--- src/rtl/wb_pkg.sv ---
// Shared widths, default depth and the queue entry type for the write-back commit queue.
package wb_pkg;

  localparam int unsigned WB_DEPTH_DEFAULT = 4;
  localparam int unsigned REG_IDX_W        = 5;
  localparam int unsigned XLEN             = 32;

  typedef struct packed {
    logic [REG_IDX_W-1:0] rd;
    logic [XLEN-1:0]      data;
  } wb_entry_t;

endpackage

--- src/rtl/wb_commit_queue_if.sv ---
// Producer, register-file and forwarding signals of the write-back commit queue.
interface wb_commit_queue_if;
  import wb_pkg::*;

  logic                 alu_valid;
  logic [REG_IDX_W-1:0] alu_rd;
  logic [XLEN-1:0]      alu_data;
  logic                 alu_ready;
  logic                 mem_valid;
  logic [REG_IDX_W-1:0] mem_rd;
  logic [XLEN-1:0]      mem_data;
  logic                 mem_ready;
  logic                 drain_hold;
  logic                 regwrite;
  logic [REG_IDX_W-1:0] write_reg;
  logic [XLEN-1:0]      write_data;
  logic [REG_IDX_W-1:0] fwd_rs1;
  logic [REG_IDX_W-1:0] fwd_rs2;
  logic                 fwd_hit1;
  logic                 fwd_hit2;
  logic [XLEN-1:0]      fwd_data1;
  logic [XLEN-1:0]      fwd_data2;

  modport master (
    output alu_valid, alu_rd, alu_data, mem_valid, mem_rd, mem_data,
           drain_hold, fwd_rs1, fwd_rs2,
    input  alu_ready, mem_ready, regwrite, write_reg, write_data,
           fwd_hit1, fwd_hit2, fwd_data1, fwd_data2
  );

  modport slave (
    input  alu_valid, alu_rd, alu_data, mem_valid, mem_rd, mem_data,
           drain_hold, fwd_rs1, fwd_rs2,
    output alu_ready, mem_ready, regwrite, write_reg, write_data,
           fwd_hit1, fwd_hit2, fwd_data1, fwd_data2
  );

endinterface

--- src/rtl/wb_fifo.sv ---
// In-order entry storage with wrapping pointers and occupancy count.
module wb_fifo
  import wb_pkg::*;
#(
  parameter  int unsigned DEPTH = WB_DEPTH_DEFAULT,
  localparam int unsigned PTR_W = $clog2(DEPTH),
  localparam int unsigned CNT_W = PTR_W + 1
) (
  input  logic                  clock,
  input  logic                  reset,
  input  logic                  push,
  input  wb_entry_t             push_entry,
  input  logic                  pop,
  output wb_entry_t             head,
  output wb_entry_t [DEPTH-1:0] entries,
  output logic [PTR_W-1:0]      rd_ptr,
  output logic [CNT_W-1:0]      count,
  output logic                  full,
  output logic                  empty
);

  logic [PTR_W-1:0]      wr_ptr_q;
  logic [PTR_W-1:0]      rd_ptr_q;
  logic [CNT_W-1:0]      count_q;
  wb_entry_t [DEPTH-1:0] mem_q;
  logic                  push_ok;
  logic                  pop_ok;

  // Occupancy guards keep the count inside 0..DEPTH whatever the caller does.
  assign push_ok = push & ~full;
  assign pop_ok  = pop & ~empty;

  always_ff @(posedge clock or posedge reset) begin
    if (reset) begin
      wr_ptr_q <= '0;
      rd_ptr_q <= '0;
      count_q  <= '0;
    end else begin
      if (push_ok) wr_ptr_q <= wr_ptr_q + PTR_W'(1);
      if (pop_ok)  rd_ptr_q <= rd_ptr_q + PTR_W'(1);
      count_q <= count_q + CNT_W'(push_ok) - CNT_W'(pop_ok);
    end
  end

  always_ff @(posedge clock) begin
    if (push_ok) mem_q[wr_ptr_q] <= push_entry;
  end

  assign head    = mem_q[rd_ptr_q];
  assign entries = mem_q;
  assign rd_ptr  = rd_ptr_q;
  assign count   = count_q;
  assign empty   = (count_q == '0);
  assign full    = (count_q == CNT_W'(DEPTH));

endmodule

--- src/rtl/wb_commit_queue.sv ---
// Write-back commit queue: mem/alu arbitration, register-file drive and youngest-match forwarding.
// Forwarding is built only when WB_COMMIT_FWD_EN is defined; otherwise the fwd outputs read 0.
module wb_commit_queue
  import wb_pkg::*;
#(
  parameter  int unsigned DEPTH = WB_DEPTH_DEFAULT,
  localparam int unsigned PTR_W = $clog2(DEPTH),
  localparam int unsigned CNT_W = PTR_W + 1
) (
  input  logic               clock,
  input  logic               reset,
  wb_commit_queue_if.slave   bus,
  output logic [CNT_W-1:0]   count,
  output logic               full,
  output logic               empty
);

  wb_entry_t             push_entry;
  wb_entry_t             head;
  wb_entry_t [DEPTH-1:0] entries;
  logic [PTR_W-1:0]      rd_ptr;
  logic                  push;
  logic                  pop;

  wb_fifo #(.DEPTH(DEPTH)) u_fifo (
    .clock      (clock),
    .reset      (reset),
    .push       (push),
    .push_entry (push_entry),
    .pop        (pop),
    .head       (head),
    .entries    (entries),
    .rd_ptr     (rd_ptr),
    .count      (count),
    .full       (full),
    .empty      (empty)
  );

  // Mem wins; readiness looks only at full so a same-cycle pop never opens a slot.
  always_comb begin
    bus.mem_ready   = bus.mem_valid & ~full & ~reset;
    bus.alu_ready   = bus.alu_valid & ~full & ~bus.mem_valid & ~reset;
    push            = 1'b0;
    push_entry      = '0;
    if (bus.mem_ready) begin
      push            = (bus.mem_rd != '0);
      push_entry.rd   = bus.mem_rd;
      push_entry.data = bus.mem_data;
    end else if (bus.alu_ready) begin
      push            = (bus.alu_rd != '0);
      push_entry.rd   = bus.alu_rd;
      push_entry.data = bus.alu_data;
    end
  end

  // Head drives the register file directly; stale storage is masked while empty.
  always_comb begin
    pop            = ~empty & ~bus.drain_hold;
    bus.regwrite   = pop;
    bus.write_reg  = empty ? '0 : head.rd;
    bus.write_data = empty ? '0 : head.data;
  end

`ifdef WB_COMMIT_FWD_EN
  logic [PTR_W-1:0] idx;

  // Walk oldest to youngest so later matches overwrite earlier ones.
  always_comb begin
    idx           = '0;
    bus.fwd_hit1  = 1'b0;
    bus.fwd_hit2  = 1'b0;
    bus.fwd_data1 = '0;
    bus.fwd_data2 = '0;
    for (int unsigned k = 0; k < DEPTH; k++) begin
      idx = rd_ptr + PTR_W'(k);
      if (CNT_W'(k) < count) begin
        if ((bus.fwd_rs1 != '0) && (entries[idx].rd == bus.fwd_rs1)) begin
          bus.fwd_hit1  = 1'b1;
          bus.fwd_data1 = entries[idx].data;
        end
        if ((bus.fwd_rs2 != '0) && (entries[idx].rd == bus.fwd_rs2)) begin
          bus.fwd_hit2  = 1'b1;
          bus.fwd_data2 = entries[idx].data;
        end
      end
    end
  end
`else
  logic unused_fwd;

  assign unused_fwd    = ^{entries, rd_ptr, bus.fwd_rs1, bus.fwd_rs2};
  assign bus.fwd_hit1  = 1'b0;
  assign bus.fwd_hit2  = 1'b0;
  assign bus.fwd_data1 = '0;
  assign bus.fwd_data2 = '0;
`endif

endmodule

--- src/flat_wrapper.sv ---
// flat-port wrapper written by rule: the top's interface ports become plain ports
module wb_commit_queue_flat import wb_pkg::*;
#(
  parameter  int unsigned DEPTH = WB_DEPTH_DEFAULT,
  localparam int unsigned PTR_W = $clog2(DEPTH),
  localparam int unsigned CNT_W = PTR_W + 1
)
  (clock, reset, count, full, empty, bus_alu_valid, bus_alu_rd, bus_alu_data, bus_mem_valid, bus_mem_rd, bus_mem_data, bus_drain_hold, bus_fwd_rs1, bus_fwd_rs2, bus_alu_ready, bus_mem_ready, bus_regwrite, bus_write_reg, bus_write_data, bus_fwd_hit1, bus_fwd_hit2, bus_fwd_data1, bus_fwd_data2);
  wb_commit_queue_if bus_i ();
  input  logic clock;
  input  logic reset;
  output logic [CNT_W-1:0] count;
  output logic full;
  output logic empty;
  input wire logic [$bits(bus_i.alu_valid)-1:0] bus_alu_valid;
  input wire logic [$bits(bus_i.alu_rd)-1:0] bus_alu_rd;
  input wire logic [$bits(bus_i.alu_data)-1:0] bus_alu_data;
  input wire logic [$bits(bus_i.mem_valid)-1:0] bus_mem_valid;
  input wire logic [$bits(bus_i.mem_rd)-1:0] bus_mem_rd;
  input wire logic [$bits(bus_i.mem_data)-1:0] bus_mem_data;
  input wire logic [$bits(bus_i.drain_hold)-1:0] bus_drain_hold;
  input wire logic [$bits(bus_i.fwd_rs1)-1:0] bus_fwd_rs1;
  input wire logic [$bits(bus_i.fwd_rs2)-1:0] bus_fwd_rs2;
  output wire logic [$bits(bus_i.alu_ready)-1:0] bus_alu_ready;
  output wire logic [$bits(bus_i.mem_ready)-1:0] bus_mem_ready;
  output wire logic [$bits(bus_i.regwrite)-1:0] bus_regwrite;
  output wire logic [$bits(bus_i.write_reg)-1:0] bus_write_reg;
  output wire logic [$bits(bus_i.write_data)-1:0] bus_write_data;
  output wire logic [$bits(bus_i.fwd_hit1)-1:0] bus_fwd_hit1;
  output wire logic [$bits(bus_i.fwd_hit2)-1:0] bus_fwd_hit2;
  output wire logic [$bits(bus_i.fwd_data1)-1:0] bus_fwd_data1;
  output wire logic [$bits(bus_i.fwd_data2)-1:0] bus_fwd_data2;
  assign bus_i.alu_valid = bus_alu_valid;
  assign bus_i.alu_rd = bus_alu_rd;
  assign bus_i.alu_data = bus_alu_data;
  assign bus_i.mem_valid = bus_mem_valid;
  assign bus_i.mem_rd = bus_mem_rd;
  assign bus_i.mem_data = bus_mem_data;
  assign bus_i.drain_hold = bus_drain_hold;
  assign bus_i.fwd_rs1 = bus_fwd_rs1;
  assign bus_i.fwd_rs2 = bus_fwd_rs2;
  assign bus_alu_ready = bus_i.alu_ready;
  assign bus_mem_ready = bus_i.mem_ready;
  assign bus_regwrite = bus_i.regwrite;
  assign bus_write_reg = bus_i.write_reg;
  assign bus_write_data = bus_i.write_data;
  assign bus_fwd_hit1 = bus_i.fwd_hit1;
  assign bus_fwd_hit2 = bus_i.fwd_hit2;
  assign bus_fwd_data1 = bus_i.fwd_data1;
  assign bus_fwd_data2 = bus_i.fwd_data2;
  wb_commit_queue #(.DEPTH(DEPTH)) u_core (.clock(clock), .reset(reset), .bus(bus_i), .count(count), .full(full), .empty(empty));
endmodule
--- config.mk ---
export PLATFORM = asap7
export DESIGN_NAME = wb_commit_queue_flat
export DESIGN_NICKNAME = d
export VERILOG_FILES = /design/src/rtl/wb_pkg.sv /design/src/rtl/wb_commit_queue_if.sv /design/src/rtl/wb_fifo.sv /design/src/rtl/wb_commit_queue.sv /design/src/flat_wrapper.sv
export SDC_FILE = /design/constraint.sdc
export NUM_CORES = 1
export LEC_CHECK = 0
export ABC_AREA = 1
export BUFFER_PORTS_ARGS = -buffer_cell BUFx2_ASAP7_75t_R
export CAP_MARGIN = 20
export CORE_MARGIN = 2.5
export CORE_UTILIZATION = 30
export CORNER = BC
export CTS_BUF_LIST = BUFx2_ASAP7_75t_R BUFx4_ASAP7_75t_R BUFx8_ASAP7_75t_R
export DETAILED_ROUTE_END_ITERATION = 16
export GPL_TIMING_DRIVEN = 1
export PLACE_DENSITY = 0.63
export SETUP_SLACK_MARGIN = 10.0
export SYNTH_ARGS = -nofsm -noshare
export SYNTH_HDL_FRONTEND = slang
export SYNTH_SLANG_ARGS = --single-unit
--- constraint.sdc ---
# times in ps, capacitances in fF
create_clock -name clock -period 220 [get_ports clock]
set_input_delay 22 -clock clock [delete_from_list [all_inputs] [get_ports clock]]
set_output_delay 22 -clock clock [all_outputs]
set_load 2 [all_outputs]
==> results of run 1 <==
## cells in the mapped netlist, types with 2 or more instances
cell / number / area (um^2)
NAND2x1: 7 / 0.612
AOI22x1: 37 / 5.39
OAI21x1: 227 / 26.5
AOI21x1: 40 / 4.67
BUFx3: 20 / 1.75
XOR2x2: 6 / 0.962
NOR3x1: 2 / 0.321
DFFASRHQNx1: 7 / 2.65
NAND2x2: 7 / 1.02
NOR2x2: 2 / 0.292
DFFHQNx1: 148 / 43.2
INVx1: 89 / 3.89
NOR2x1: 14 / 1.22
AO21x1: 222 / 19.4
NAND3x1: 5 / 0.802
BUFx2: 128 / 9.33
## critical path, delay by kind of cell (launching register included)
family	cells	cell delay, ps
buffers and inverters	4	69
DFF	1	51
and+or+nand+nor	5	72
AOI/OAI and AO/OA	2	24
## sequential cells by signal (all words and copies together), names as in the netlist
name                    cells
u_core.u_fifo.count         3
u_core.u_fifo.entries     148
u_core.u_fifo.wr_ptr_q      2
u_core.u_fifo.rd_ptr        2
## report_power, final
group          leakage (uW)  internal [uW]  switching (uW)
combinational        0.0733           2010            2280
sequential           0.0248           1880             249
clock               0.00364            438             429
## metrics by stage
stage / TNS (ps) / setup slack, ps / hold WS [ps] / cells
after floorplan: -26.4 / -0.656 / 19.3 / 1038
after global placement: 0 / 2.02 / 41.8 / 1219
after detailed placement: 0 / 0.0573 / 42.1 / 1219
after CTS: -784 / -17.8 / 0.00428 / 1459
after global routing: -3730 / -25.7 / 0.705 / 1467
final: -2562 / -18.5 / 4.07 / 1467
## metal layers
metal / vias to the layer above / track usage / wire length (um)
M7: - / 0 / 0
M6: 0 / 0 / 0
M5: 2 / 0.0216 / 180
M4: 128 / 0.0321 / 513
M3: 711 / 0.147 / 1860
M2: 5558 / 0.154 / 1420
M1: 3848 / - / -
## worst paths after layout
kind	cells after the start	end	startpoint
max	11	u_core.u_fifo.entries[55]	u_core.u_fifo.count[0]
min	4	u_core.u_fifo.entries[105]	bus_mem_data[31]
max reg2reg	11	u_core.u_fifo.entries[55]	u_core.u_fifo.count[0]
min reg2reg	3	u_core.u_fifo.entries[54]	u_core.u_fifo.entries[54]
max in group asynchronous	5	u_core.u_fifo.wr_ptr_q[1]	reset
min in group asynchronous	5	u_core.u_fifo.count[1]	reset
## area by class of cell
| class | instances | area (um^2) | area share |
|---|---|---|---|
| repair buffers | 397 | 40.0 | 0.244 |
| inverters | 90 | 4.01 | 0.0245 |
| well taps | 148 | 4.32 | 0.0264 |
| clock inverters | 9 | 0.787 | 0.00481 |
| flip-flops and latches | 155 | 45.8 | 0.280 |
| tie cells | 73 | 3.19 | 0.0195 |
| clock buffers | 22 | 3.57 | 0.0218 |
| multi-input cells | 573 | 62.1 | 0.379 |
## logic make-up (layout without fill, tap and decap cells)
logic type,count (synthesis),in the layout,synth area share
other cells,2,73,0.000713
fa+ha+maj,1,1,0.00166
flops,155,155,0.373
xor+xnor,6,6,0.00784
buf+inv,238,518,0.122
compound gates,527,527,0.457
simple gates,38,39,0.0372
## timing repair
item                                    in CTS  in global routing
setup buffers                               30                  9
hold buffers                               148                  1
gates cloned                                31                  4
pin swaps                                   52                 81
endpoints found under the setup margin     151                193
gates resized for setup                    146                 34
hold endpoints to repair                   156                  2
==> summary.md, run 1 <==
| Metric | Value |
|---|---|
| Gate Count Post-Synth | 967 |
| RSZ-0062 raised after global routing | yes |
| Share of cells above drive strength 1 | 0.343 |
| Port Buffers | 123 |
| CTS tree | built |
| Remaining antenna violation count | 0 |
| Async set or reset register ratio after synthesis | 0.0452 |
| CORE AREA | 402 um^2 |
| Dominant synthesized flop cell | DFFHQNx1 |
| Total length of routed wires | 3980 um |
| Vias/cell | approximately 7.0 |
| Worst min-delay path category | in2reg |
| FF+latch count, synth | 155 |
| Distinct cells, synth | 22 |
| Worst EP required | around 270 ps |
| Critical path's slowest cell | DFFASRHQNx1 |
| Total of max-cap violations | 0 |
| Die Span Y | 25.2 um |
| GP Congestion | about 0.53 |
| CP max FO | 7 |
| LEAKAGE | 0.102 uW |
| Worst Tran Pin Value | 76.1 ps |
| Vias | a little over 10000 |
| Final setup viols | 190 |
| Worst-path clk slew | between 10 and 15 ps |
| HPWL after DPL | 2320 um |
| Vias in the first global route | 9440 |
| Final min period | 239 ps |
| Avg Cell Area, Syn | 0.127 um^2 |
| Endpoints failing hold | 0 |
| Crit-path most repeated cell | NAND2x2 |
| Antenna fix cells | 0 |
| Status | finished with violations |
| Worst-case clock skew | 3.36 ps |
| DRC errors left | 0 |
| Worst vdd ir | 11.1 mV |
| Iteration-0 DRC Markers | about 130 |
| Final Max Tran Viols | 0 |
| Post-Syn Area | 123 um^2 |
| Mean routed wirelength per cell | 2.71 um |
| R2R setup slack | -19 ps |
| Post-synthesis sequential area ratio | 0.373 |
| CTS buffer count | 17 |
| YS warnings | 1 |
| Crit path capture type | flip-flop |
| Congestion Overflow GR | 0 |
| All-layer global routing usage | 0.0731 |
| Num Clock Sinks | 155 |
| Max frequency | between 4000 and 5000 MHz |
| Worst-Skew Late Latency | approximately 59 ps |
| Synth-to-layout area growth | 33.4% |
| Worst-path cell chain | NAND2x2, BUFx3, BUFx6f, NOR2x2, NOR2x2, NAND2x2, BUFx3, AOI21x1, NAND2x2, BUFx6f, OAI21x1 |
| Fillers | 1881 |
| Fin crit share | 1.08 |
| WS Path Type | reg2reg |
| Largest net degree at the start of global routing | 38 |
| Pwr dens | between 40000 and 50000 mW/mm^2 |
| Horiz. Die Dim | between 20 and 30 um |
| Max stage delay on crit path | 51 ps |
| Failing checks | negative setup slack |
| Commonest non-fill, non-tap cell in the layout | BUFx2 |
| Nets | ~1400 |
| Most frequent cells in the layout | BUFx2, OAI21x1, AO21x1, DFFHQNx1, INVx1 |
| Finished Core Util | 0.407 |
| Post-route setup slack | -18.5 ps |
| Initial core utilization | 0.305 |
| Post-DP Area | 135 um^2 |
| Pre-Repair DR Iteration Count | 3 |
| Clock root buffer | BUFx4 |
| H-Tree Depth | 4 |
| Final instance area | between 150 and 200 um^2 |
| CP startpoint kind | flip-flop |
| Num rows | 74 |
| CTS max path bufs | 2 |
| I/O pin total | 200 |
| First-pass GRT wire length | between 5000 and 6000 um |
| Pwr Total | approximately 7300 uW |
| Slew margin rel. | 0.762 |
| Full die area | 636 um^2 |
| Critical Path AT | 285 ps |
Note: power is estimated with default switching activity, not from simulation.
==> run 2, diff against run 1 <==
--- a/config.mk
+++ b/config.mk
@@ -8,13 +8,15 @@
 export ABC_AREA = 1
 export BUFFER_PORTS_ARGS = -buffer_cell BUFx2_ASAP7_75t_R
 export CAP_MARGIN = 20
+export CELL_PAD_IN_SITES_DETAIL_PLACEMENT = 1
+export CELL_PAD_IN_SITES_GLOBAL_PLACEMENT = 2
 export CORE_MARGIN = 2.5
 export CORE_UTILIZATION = 30
 export CORNER = BC
 export CTS_BUF_LIST = BUFx2_ASAP7_75t_R BUFx4_ASAP7_75t_R BUFx8_ASAP7_75t_R
 export DETAILED_ROUTE_END_ITERATION = 16
 export GPL_TIMING_DRIVEN = 1
-export PLACE_DENSITY = 0.63
+export PLACE_DENSITY = 0.85
 export SETUP_SLACK_MARGIN = 10.0
 export SYNTH_ARGS = -nofsm -noshare
 export SYNTH_HDL_FRONTEND = slang
==> run 2 against run 1 <==
The flow still finishes with violations (negative setup slack). First-iteration DRC count is 6.8% lower. Worst setup slack lost 3.3 ps. Die area unchanged. Clock power about the same. Final area increased by 2.0%. Clock skew up 0.68 ps. Sequential power hardly changed. Combinational power rose by 3%. Utilization rose by 0.82 points. Cell count rose by 0.55%. Routed wire length rose by 9.1%. Fmax fell by 1.4%.
==> summary.md, run 2 (synthesis results as in run 1) <==
| Metric | Value |
|---|---|
| Status | finished with violations |
| Instance count on the critical path | 7 |
| R2r startpoint | u_core.u_fifo.count[1] |
| Synth-to-layout area growth | 36.1% |
| Worst slack at placement | -1.75 ps |
| R2R setup slack | -18 ps |
| CTS tree | built |
| Total of max-cap violations | 0 |
| Worst path bufs/invs | 4 |
| CTS buffer count | 17 |
| Failing checks | negative setup slack |
| Fin Hold WS | roughly 4.6 ps |
| Max stage delay on crit path | between 40 and 50 ps |
| Max FFs per register | 148 |
| CP max FO | 7 |
| CTS max path bufs | 2 |
| Post-route setup slack | -21.8 ps |
| Vias/cell | 7.25 |
| Worst min-delay path category | in2reg |
| M2 Wirelength | 1620 um |
| Iteration-0 DRC Markers | 123 |
| Worst Setup SP | u_core.u_fifo.rd_ptr[1] |
| Remaining antenna violation count | 0 |
| Worst EP required | approximately 200 ps |
| Mean routed wirelength per cell | 2.94 um |
| M3 wire len | between 2000 and 2500 um |
| Final min period | about 240 ps |
| FF-to-FF End | u_core.u_fifo.entries[38] |
| Critical Path End | bus_write_data[2] |
| Pre-Repair DR Iteration Count | 3 |
| Worst Tran Pin Value | roughly 84 ps |
| HPWL after DPL | 2400 um |
| Num rows | 74 |
| LEAKAGE | 0.106 uW |
| Full die area | 636 um^2 |
| Antenna fix cells | 0 |
| Pwr dens | 44400 mW/mm^2 |
| R2R cell count | 12 |
| Worst vdd ir | 14.6 mV |
| Total length of routed wires | 4340 um |
| I/O pin total | 200 |
| Port Buffers | 123 |
| CP top delay family | buffers and inverters |
| Congestion Overflow GR | 0 |
| WS Path Type | reg2out |
| Final instance area | 167 um^2 |
| Share of cells above drive strength 1 | 0.349 |
| H-Tree Depth | 4 |
| Final setup viols | 183 |
| All-layer global routing usage | 0.0787 |
| Crit path capture type | primary output |
| Slew margin rel. | 0.738 |
| Placed cells | 1213 |
| CORE AREA | 402 um^2 |
| Nets | roughly 1400 |
| Critical path's slowest cell | DFFASRHQNx1 |
| RSZ-0062 raised after global routing | yes |
| Most frequent cells in the layout | BUFx2, OAI21x1, AO21x1, DFFHQNx1, INVx1 |
| GP Congestion | 0.523 |
| Total Neg Setup Slack | -2005 ps |
| Critical Path AT | 220 ps |
| First-pass GRT wire length | slightly above 6000 um |
| Post-DP Area | between 100 and 150 um^2 |
| Worst-case clock skew | about 4 ps |
| DR WL M4 | 470 um |
| Endpoints failing hold | 0 |
| Vias in the first global route | 9890 |
| Horiz. Die Dim | ~25 um |
| Largest net degree at the start of global routing | 45 |
| Die Span Y | ~25 um |
| Fin cells | 1475 |
| Clock root buffer | BUFx4 |
| Num Clock Sinks | 155 |
| Fin crit share | 1.10 |
| Worst-path clk slew | 18 ps |
| Worst-path cell chain | BUFx6f, INVx8, BUFx12f, AO21x1, AO21x1, AOI21x1, BUFx3 |
| CP startpoint kind | flip-flop |
| DRC errors left | 0 |
| Initial core utilization | 0.305 |
| Max frequency | 4130 MHz |
| Worst-Skew Late Latency | around 59 ps |
| Vias | between 10000 and 15000 |
| Final Max Tran Viols | 0 |
| Commonest non-fill, non-tap cell in the layout | BUFx2 |
| Crit-path most repeated cell | AO21x1 |
==> run 2: area by class of cell <==
cell class	count	area, um^2
Clock buffer	18	2.97
Clock inverter	13	1.97
Fill cell	2485	235
Inverter	90	4.16
Multi-Input combinational cell	572	62.0
Sequential cell	155	45.8
Tap cell	148	4.32
Tie cell	73	3.19
Timing Repair Buffer	405	42.5
Timing Repair inverter	1	0.117
==> run 2: metrics by stage <==
stage / utilization / total power, uW
after floorplan: - / 5040
after global placement: 0.334 / 5750
after detailed placement: 0.334 / 5780
after CTS: 0.411 / 7360
after global routing: 0.415 / 7660
final: 0.415 / 7420
==> run 2: how the worst min path moves through the flow <==
stage	from	end	depth (start not counted)
floorplan	reset	u_core.u_fifo.count[0]	1
global placement	u_core.u_fifo.entries[37]	u_core.u_fifo.entries[37]	3
detailed placement	u_core.u_fifo.entries[29]	u_core.u_fifo.entries[29]	3
CTS	bus_alu_rd[4]	u_core.u_fifo.entries[36]	4
global route	bus_alu_rd[4]	u_core.u_fifo.entries[73]	4
finish	bus_alu_data[21]	u_core.u_fifo.entries[58]	5
==> run 2: metal layers <==
layer / share of wire / global-route usage
M7: 0 / 0
M2: 0.37 / 0.173
M6: 0 / 0
M4: 0.11 / 0.0313
M3: 0.48 / 0.158
M5: 0.037 / 0.0202
==> run 2: report_power, final <==
group / total (uW) / switching (uW) / internal (uW)
sequential: 2130 / 253 / 1880
combinational: 4420 / 2360 / 2060
clock: 868 / 475 / 393
total: 7420 / 3090 / 4330
==> run 2: timing repair <==
action / CTS / global route
gates resized for setup: 184 / 30
setup buffers: 40 / 11
pin swaps: 72 / 43
endpoints found under the hold margin: 155 / 0
hold buffers: 149 / 0
endpoints found under the setup margin: 142 / 194
gates cloned: 35 / 4
==> run 2: worst reg2reg max path, stage delays in order (launching register included) <==
cell,delay [ps]
DFFASRHQNx1,50
NAND2x2,18
BUFx6f,17
NOR2x2,9
NOR2x2,15
NAND2x2,11
BUFx6f,16
BUFx6f,12
AOI21x1,13
NAND2x2,16
BUFx6f,21
BUFx12f,13
OAI21x1,16
==> run 3, diff against run 2 <==
==> constraint.sdc (replaced) <==
# times in ps, capacitances in fF
create_clock -name clock -period 220 [get_ports clock]
set_input_delay 0 -clock clock [delete_from_list [all_inputs] [get_ports clock]]
set_output_delay 0 -clock clock [all_outputs]
set_load 2 [all_outputs]
==> run 3 against run 2 <==
The flow still finishes with violations (negative setup slack). Via count up 3.0%. Worst setup slack better by 16 ps. Global-route usage up 0.099 points. Fmax up 7.3%. Clock-buffer cell count up 4. Clock power down 2%. Largest cell class unchanged. Largest power group unchanged.
==> summary.md, run 3 (synthesis results as in run 1) <==
| Metric | Value |
|---|---|
| Status | finished with violations |
| Failing checks | negative setup slack |
| Remaining antenna violation count | 0 |
| Crit path capture type | flip-flop |
| CP max FO | 19 |
| DRC errors left | 0 |
| Die Span Y | approximately 25 um |
| I/O pin total | 200 |
| Initial core utilization | 0.305 |
| Final Max Tran Viols | 0 |
| WS Path Type | reg2reg |
| Pre-Repair DR Iteration Count | 3 |
| CP startpoint kind | flip-flop |
| Fin Hold WS | around 3.1 ps |
| Pwr dens | between 40000 and 50000 mW/mm^2 |
| Port Buffers | 123 |
| FF-to-FF End | u_core.u_fifo.entries[76] |
| Vias | approximately 11000 |
| H-Tree Depth | 4 |
| Placed cells | 1213 |
| Hold path cells | 6 |
| Clock root buffer | BUFx4 |
| All-layer global routing usage | 0.0797 |
| Worst hold endpoint | u_core.u_fifo.entries[96] |
| Endpoints failing hold | 0 |
| Worst vdd ir | 10.9 mV |
| Most frequent cells in the layout | BUFx2, OAI21x1, AO21x1, DFFHQNx1, INVx1 |
| Total of max-cap violations | 0 |
| Commonest non-fill, non-tap cell in the layout | BUFx2 |
| Slew margin rel. | 0.709 |
| Critical Path AT | roughly 270 ps |
| CTS buffer count | 17 |
| Finished Core Util | 0.424 |
| Final min period | between 200 and 250 ps |
| CTS max path bufs | 2 |
| Largest net degree at the start of global routing | 45 |
| Iteration-0 DRC Markers | 119 |
| Vias/cell | 6.92 |
| Max frequency | 4440 MHz |
| Num Clock Sinks | 155 |
| CORE AREA | 402 um^2 |
| Fin crit share | 1.02 |
| Worst-case clock skew | 4.26 ps |
| Nets | 1519 |
| Total length of routed wires | 4450 um |
| Hold_sp | bus_alu_data[22] |
| Num rows | 74 |
| Worst slack at placement | -0.0652 ps |
| Worst-Skew Late Latency | 59 ps |
| GP Congestion | 0.526 |
| Max FFs per register | between 100 and 150 |
| Post-route setup slack | -5.40 ps |
| Fin cells | 1590 |
| Full die area | about 640 um^2 |
| Worst EP required | ~260 ps |
| Congestion Overflow GR | 0 |
| First-pass GRT wire length | ~6300 um |
| Share of cells above drive strength 1 | 0.399 |
| Synth-to-layout area growth | 38.9% |
| Worst Tran Pin Value | between 90 and 100 ps |
| Mean routed wirelength per cell | 2.80 um |
| R2r startpoint | u_core.u_fifo.count[1] |
| Worst min-delay path category | in2reg |
| CTS tree | built |
| Vias in the first global route | 10500 |
| R2R cell count | 7 |
| LEAKAGE | 0.102 uW |
| Worst-path clk slew | 13 ps |
| HPWL after DPL | 2450 um |
| Antenna fix cells | 0 |
| R2R setup slack | -5 ps |
| Final setup viols | 99 |
| Horiz. Die Dim | between 20 and 30 um |
| RSZ-0062 raised after global routing | yes |
run 3: changes by cell type in the layout (fill, tap and decap cells not counted), moves of 2 or more:
| cell | before | now |
|---|---|---|
| BUFx2 | 245 | 377 |
| BUFx12f | 33 | 14 |
| BUFx6f | 55 | 50 |
| INVx6 | 4 | 2 |
| CKINVDCx5p33 | 3 | 0 |
| INVx4 | 4 | 0 |
| INVx8 | 2 | 0 |
| BUFx3 | 56 | 68 |
| INVx3 | 3 | 7 |
| INVx2 | 3 | 5 |
run 3: how the worst max path moves through the flow:
stage	from	end	slack, ps	depth (start not counted)
after floorplan	u_core.u_fifo.count[1]	u_core.u_fifo.entries[122]	-0.7	9
after global placement	u_core.u_fifo.count[1]	u_core.u_fifo.entries[96]	2	6
after detailed placement	u_core.u_fifo.count[1]	u_core.u_fifo.entries[96]	-0.07	6
after CTS	u_core.u_fifo.count[0]	u_core.u_fifo.entries[40]	-2	10
after global routing	u_core.u_fifo.count[1]	u_core.u_fifo.entries[76]	-11	7
final	u_core.u_fifo.count[1]	u_core.u_fifo.entries[76]	-5	7
run 3: cell type report:
class / instances / area [um^2]
clock inverter: 10 / 0.816
multi-input combinational: 572 / 61.9
timing repair buffer: 520 / 46.9
tap: 148 / 4.32
clock buffer: 22 / 3.47
fill: 2621 / 232
inverter: 90 / 4.04
tie: 73 / 3.19
sequential: 155 / 45.8
run 3: where the power goes:
group | internal (uW) | switching (uW) | total, uW
sequential | 1880 | 255 | 2140
clock | 424 | 426 | 851
combinational | 2000 | 2310 | 4320
run 3: worst max-delay path, cell delays in order, from the launching register on:
cell         delay, ps
DFFASRHQNx1         49
NAND2x2             19
BUFx6f              16
INVx3                4
AOI21x1             17
BUFx4               44
AOI22x1             34
OAI21x1             17
run 3: through the flow:
step / instance area, um^2 / total power [uW] / setup TNS, ps
finish: 170 / 7300 / -140
global route: 170 / 7550 / -1304
CTS: 166 / 7140 / -19.9
detailed placement: 134 / 5780 / -0.0652
global placement: 134 / 5740 / 0
floorplan: 127 / 5040 / -26.4
run 3: per-layer routing:
metal / global-route usage / vias to the layer above / wire length, um
M3: 0.168 / 632 / 2230
M5: 0.0221 / 0 / 168
M4: 0.0310 / 133 / 463
M6: 0 / 0 / 0
M7: 0 / - / 0
M1: - / 4093 / -
M2: 0.165 / 6149 / 1590
run 3: what timing repair did:
| item | CTS | global route |
|---|---|---|
| setup buffers | 28 | 5 |
| gates cloned | 16 | 7 |
| hold buffers | 260 | 30 |
| setup endpoints to repair | 133 | 192 |
| resized for setup | 120 | 49 |
| pin swaps | 88 | 54 |
| endpoints found under the hold margin | 159 | 36 |
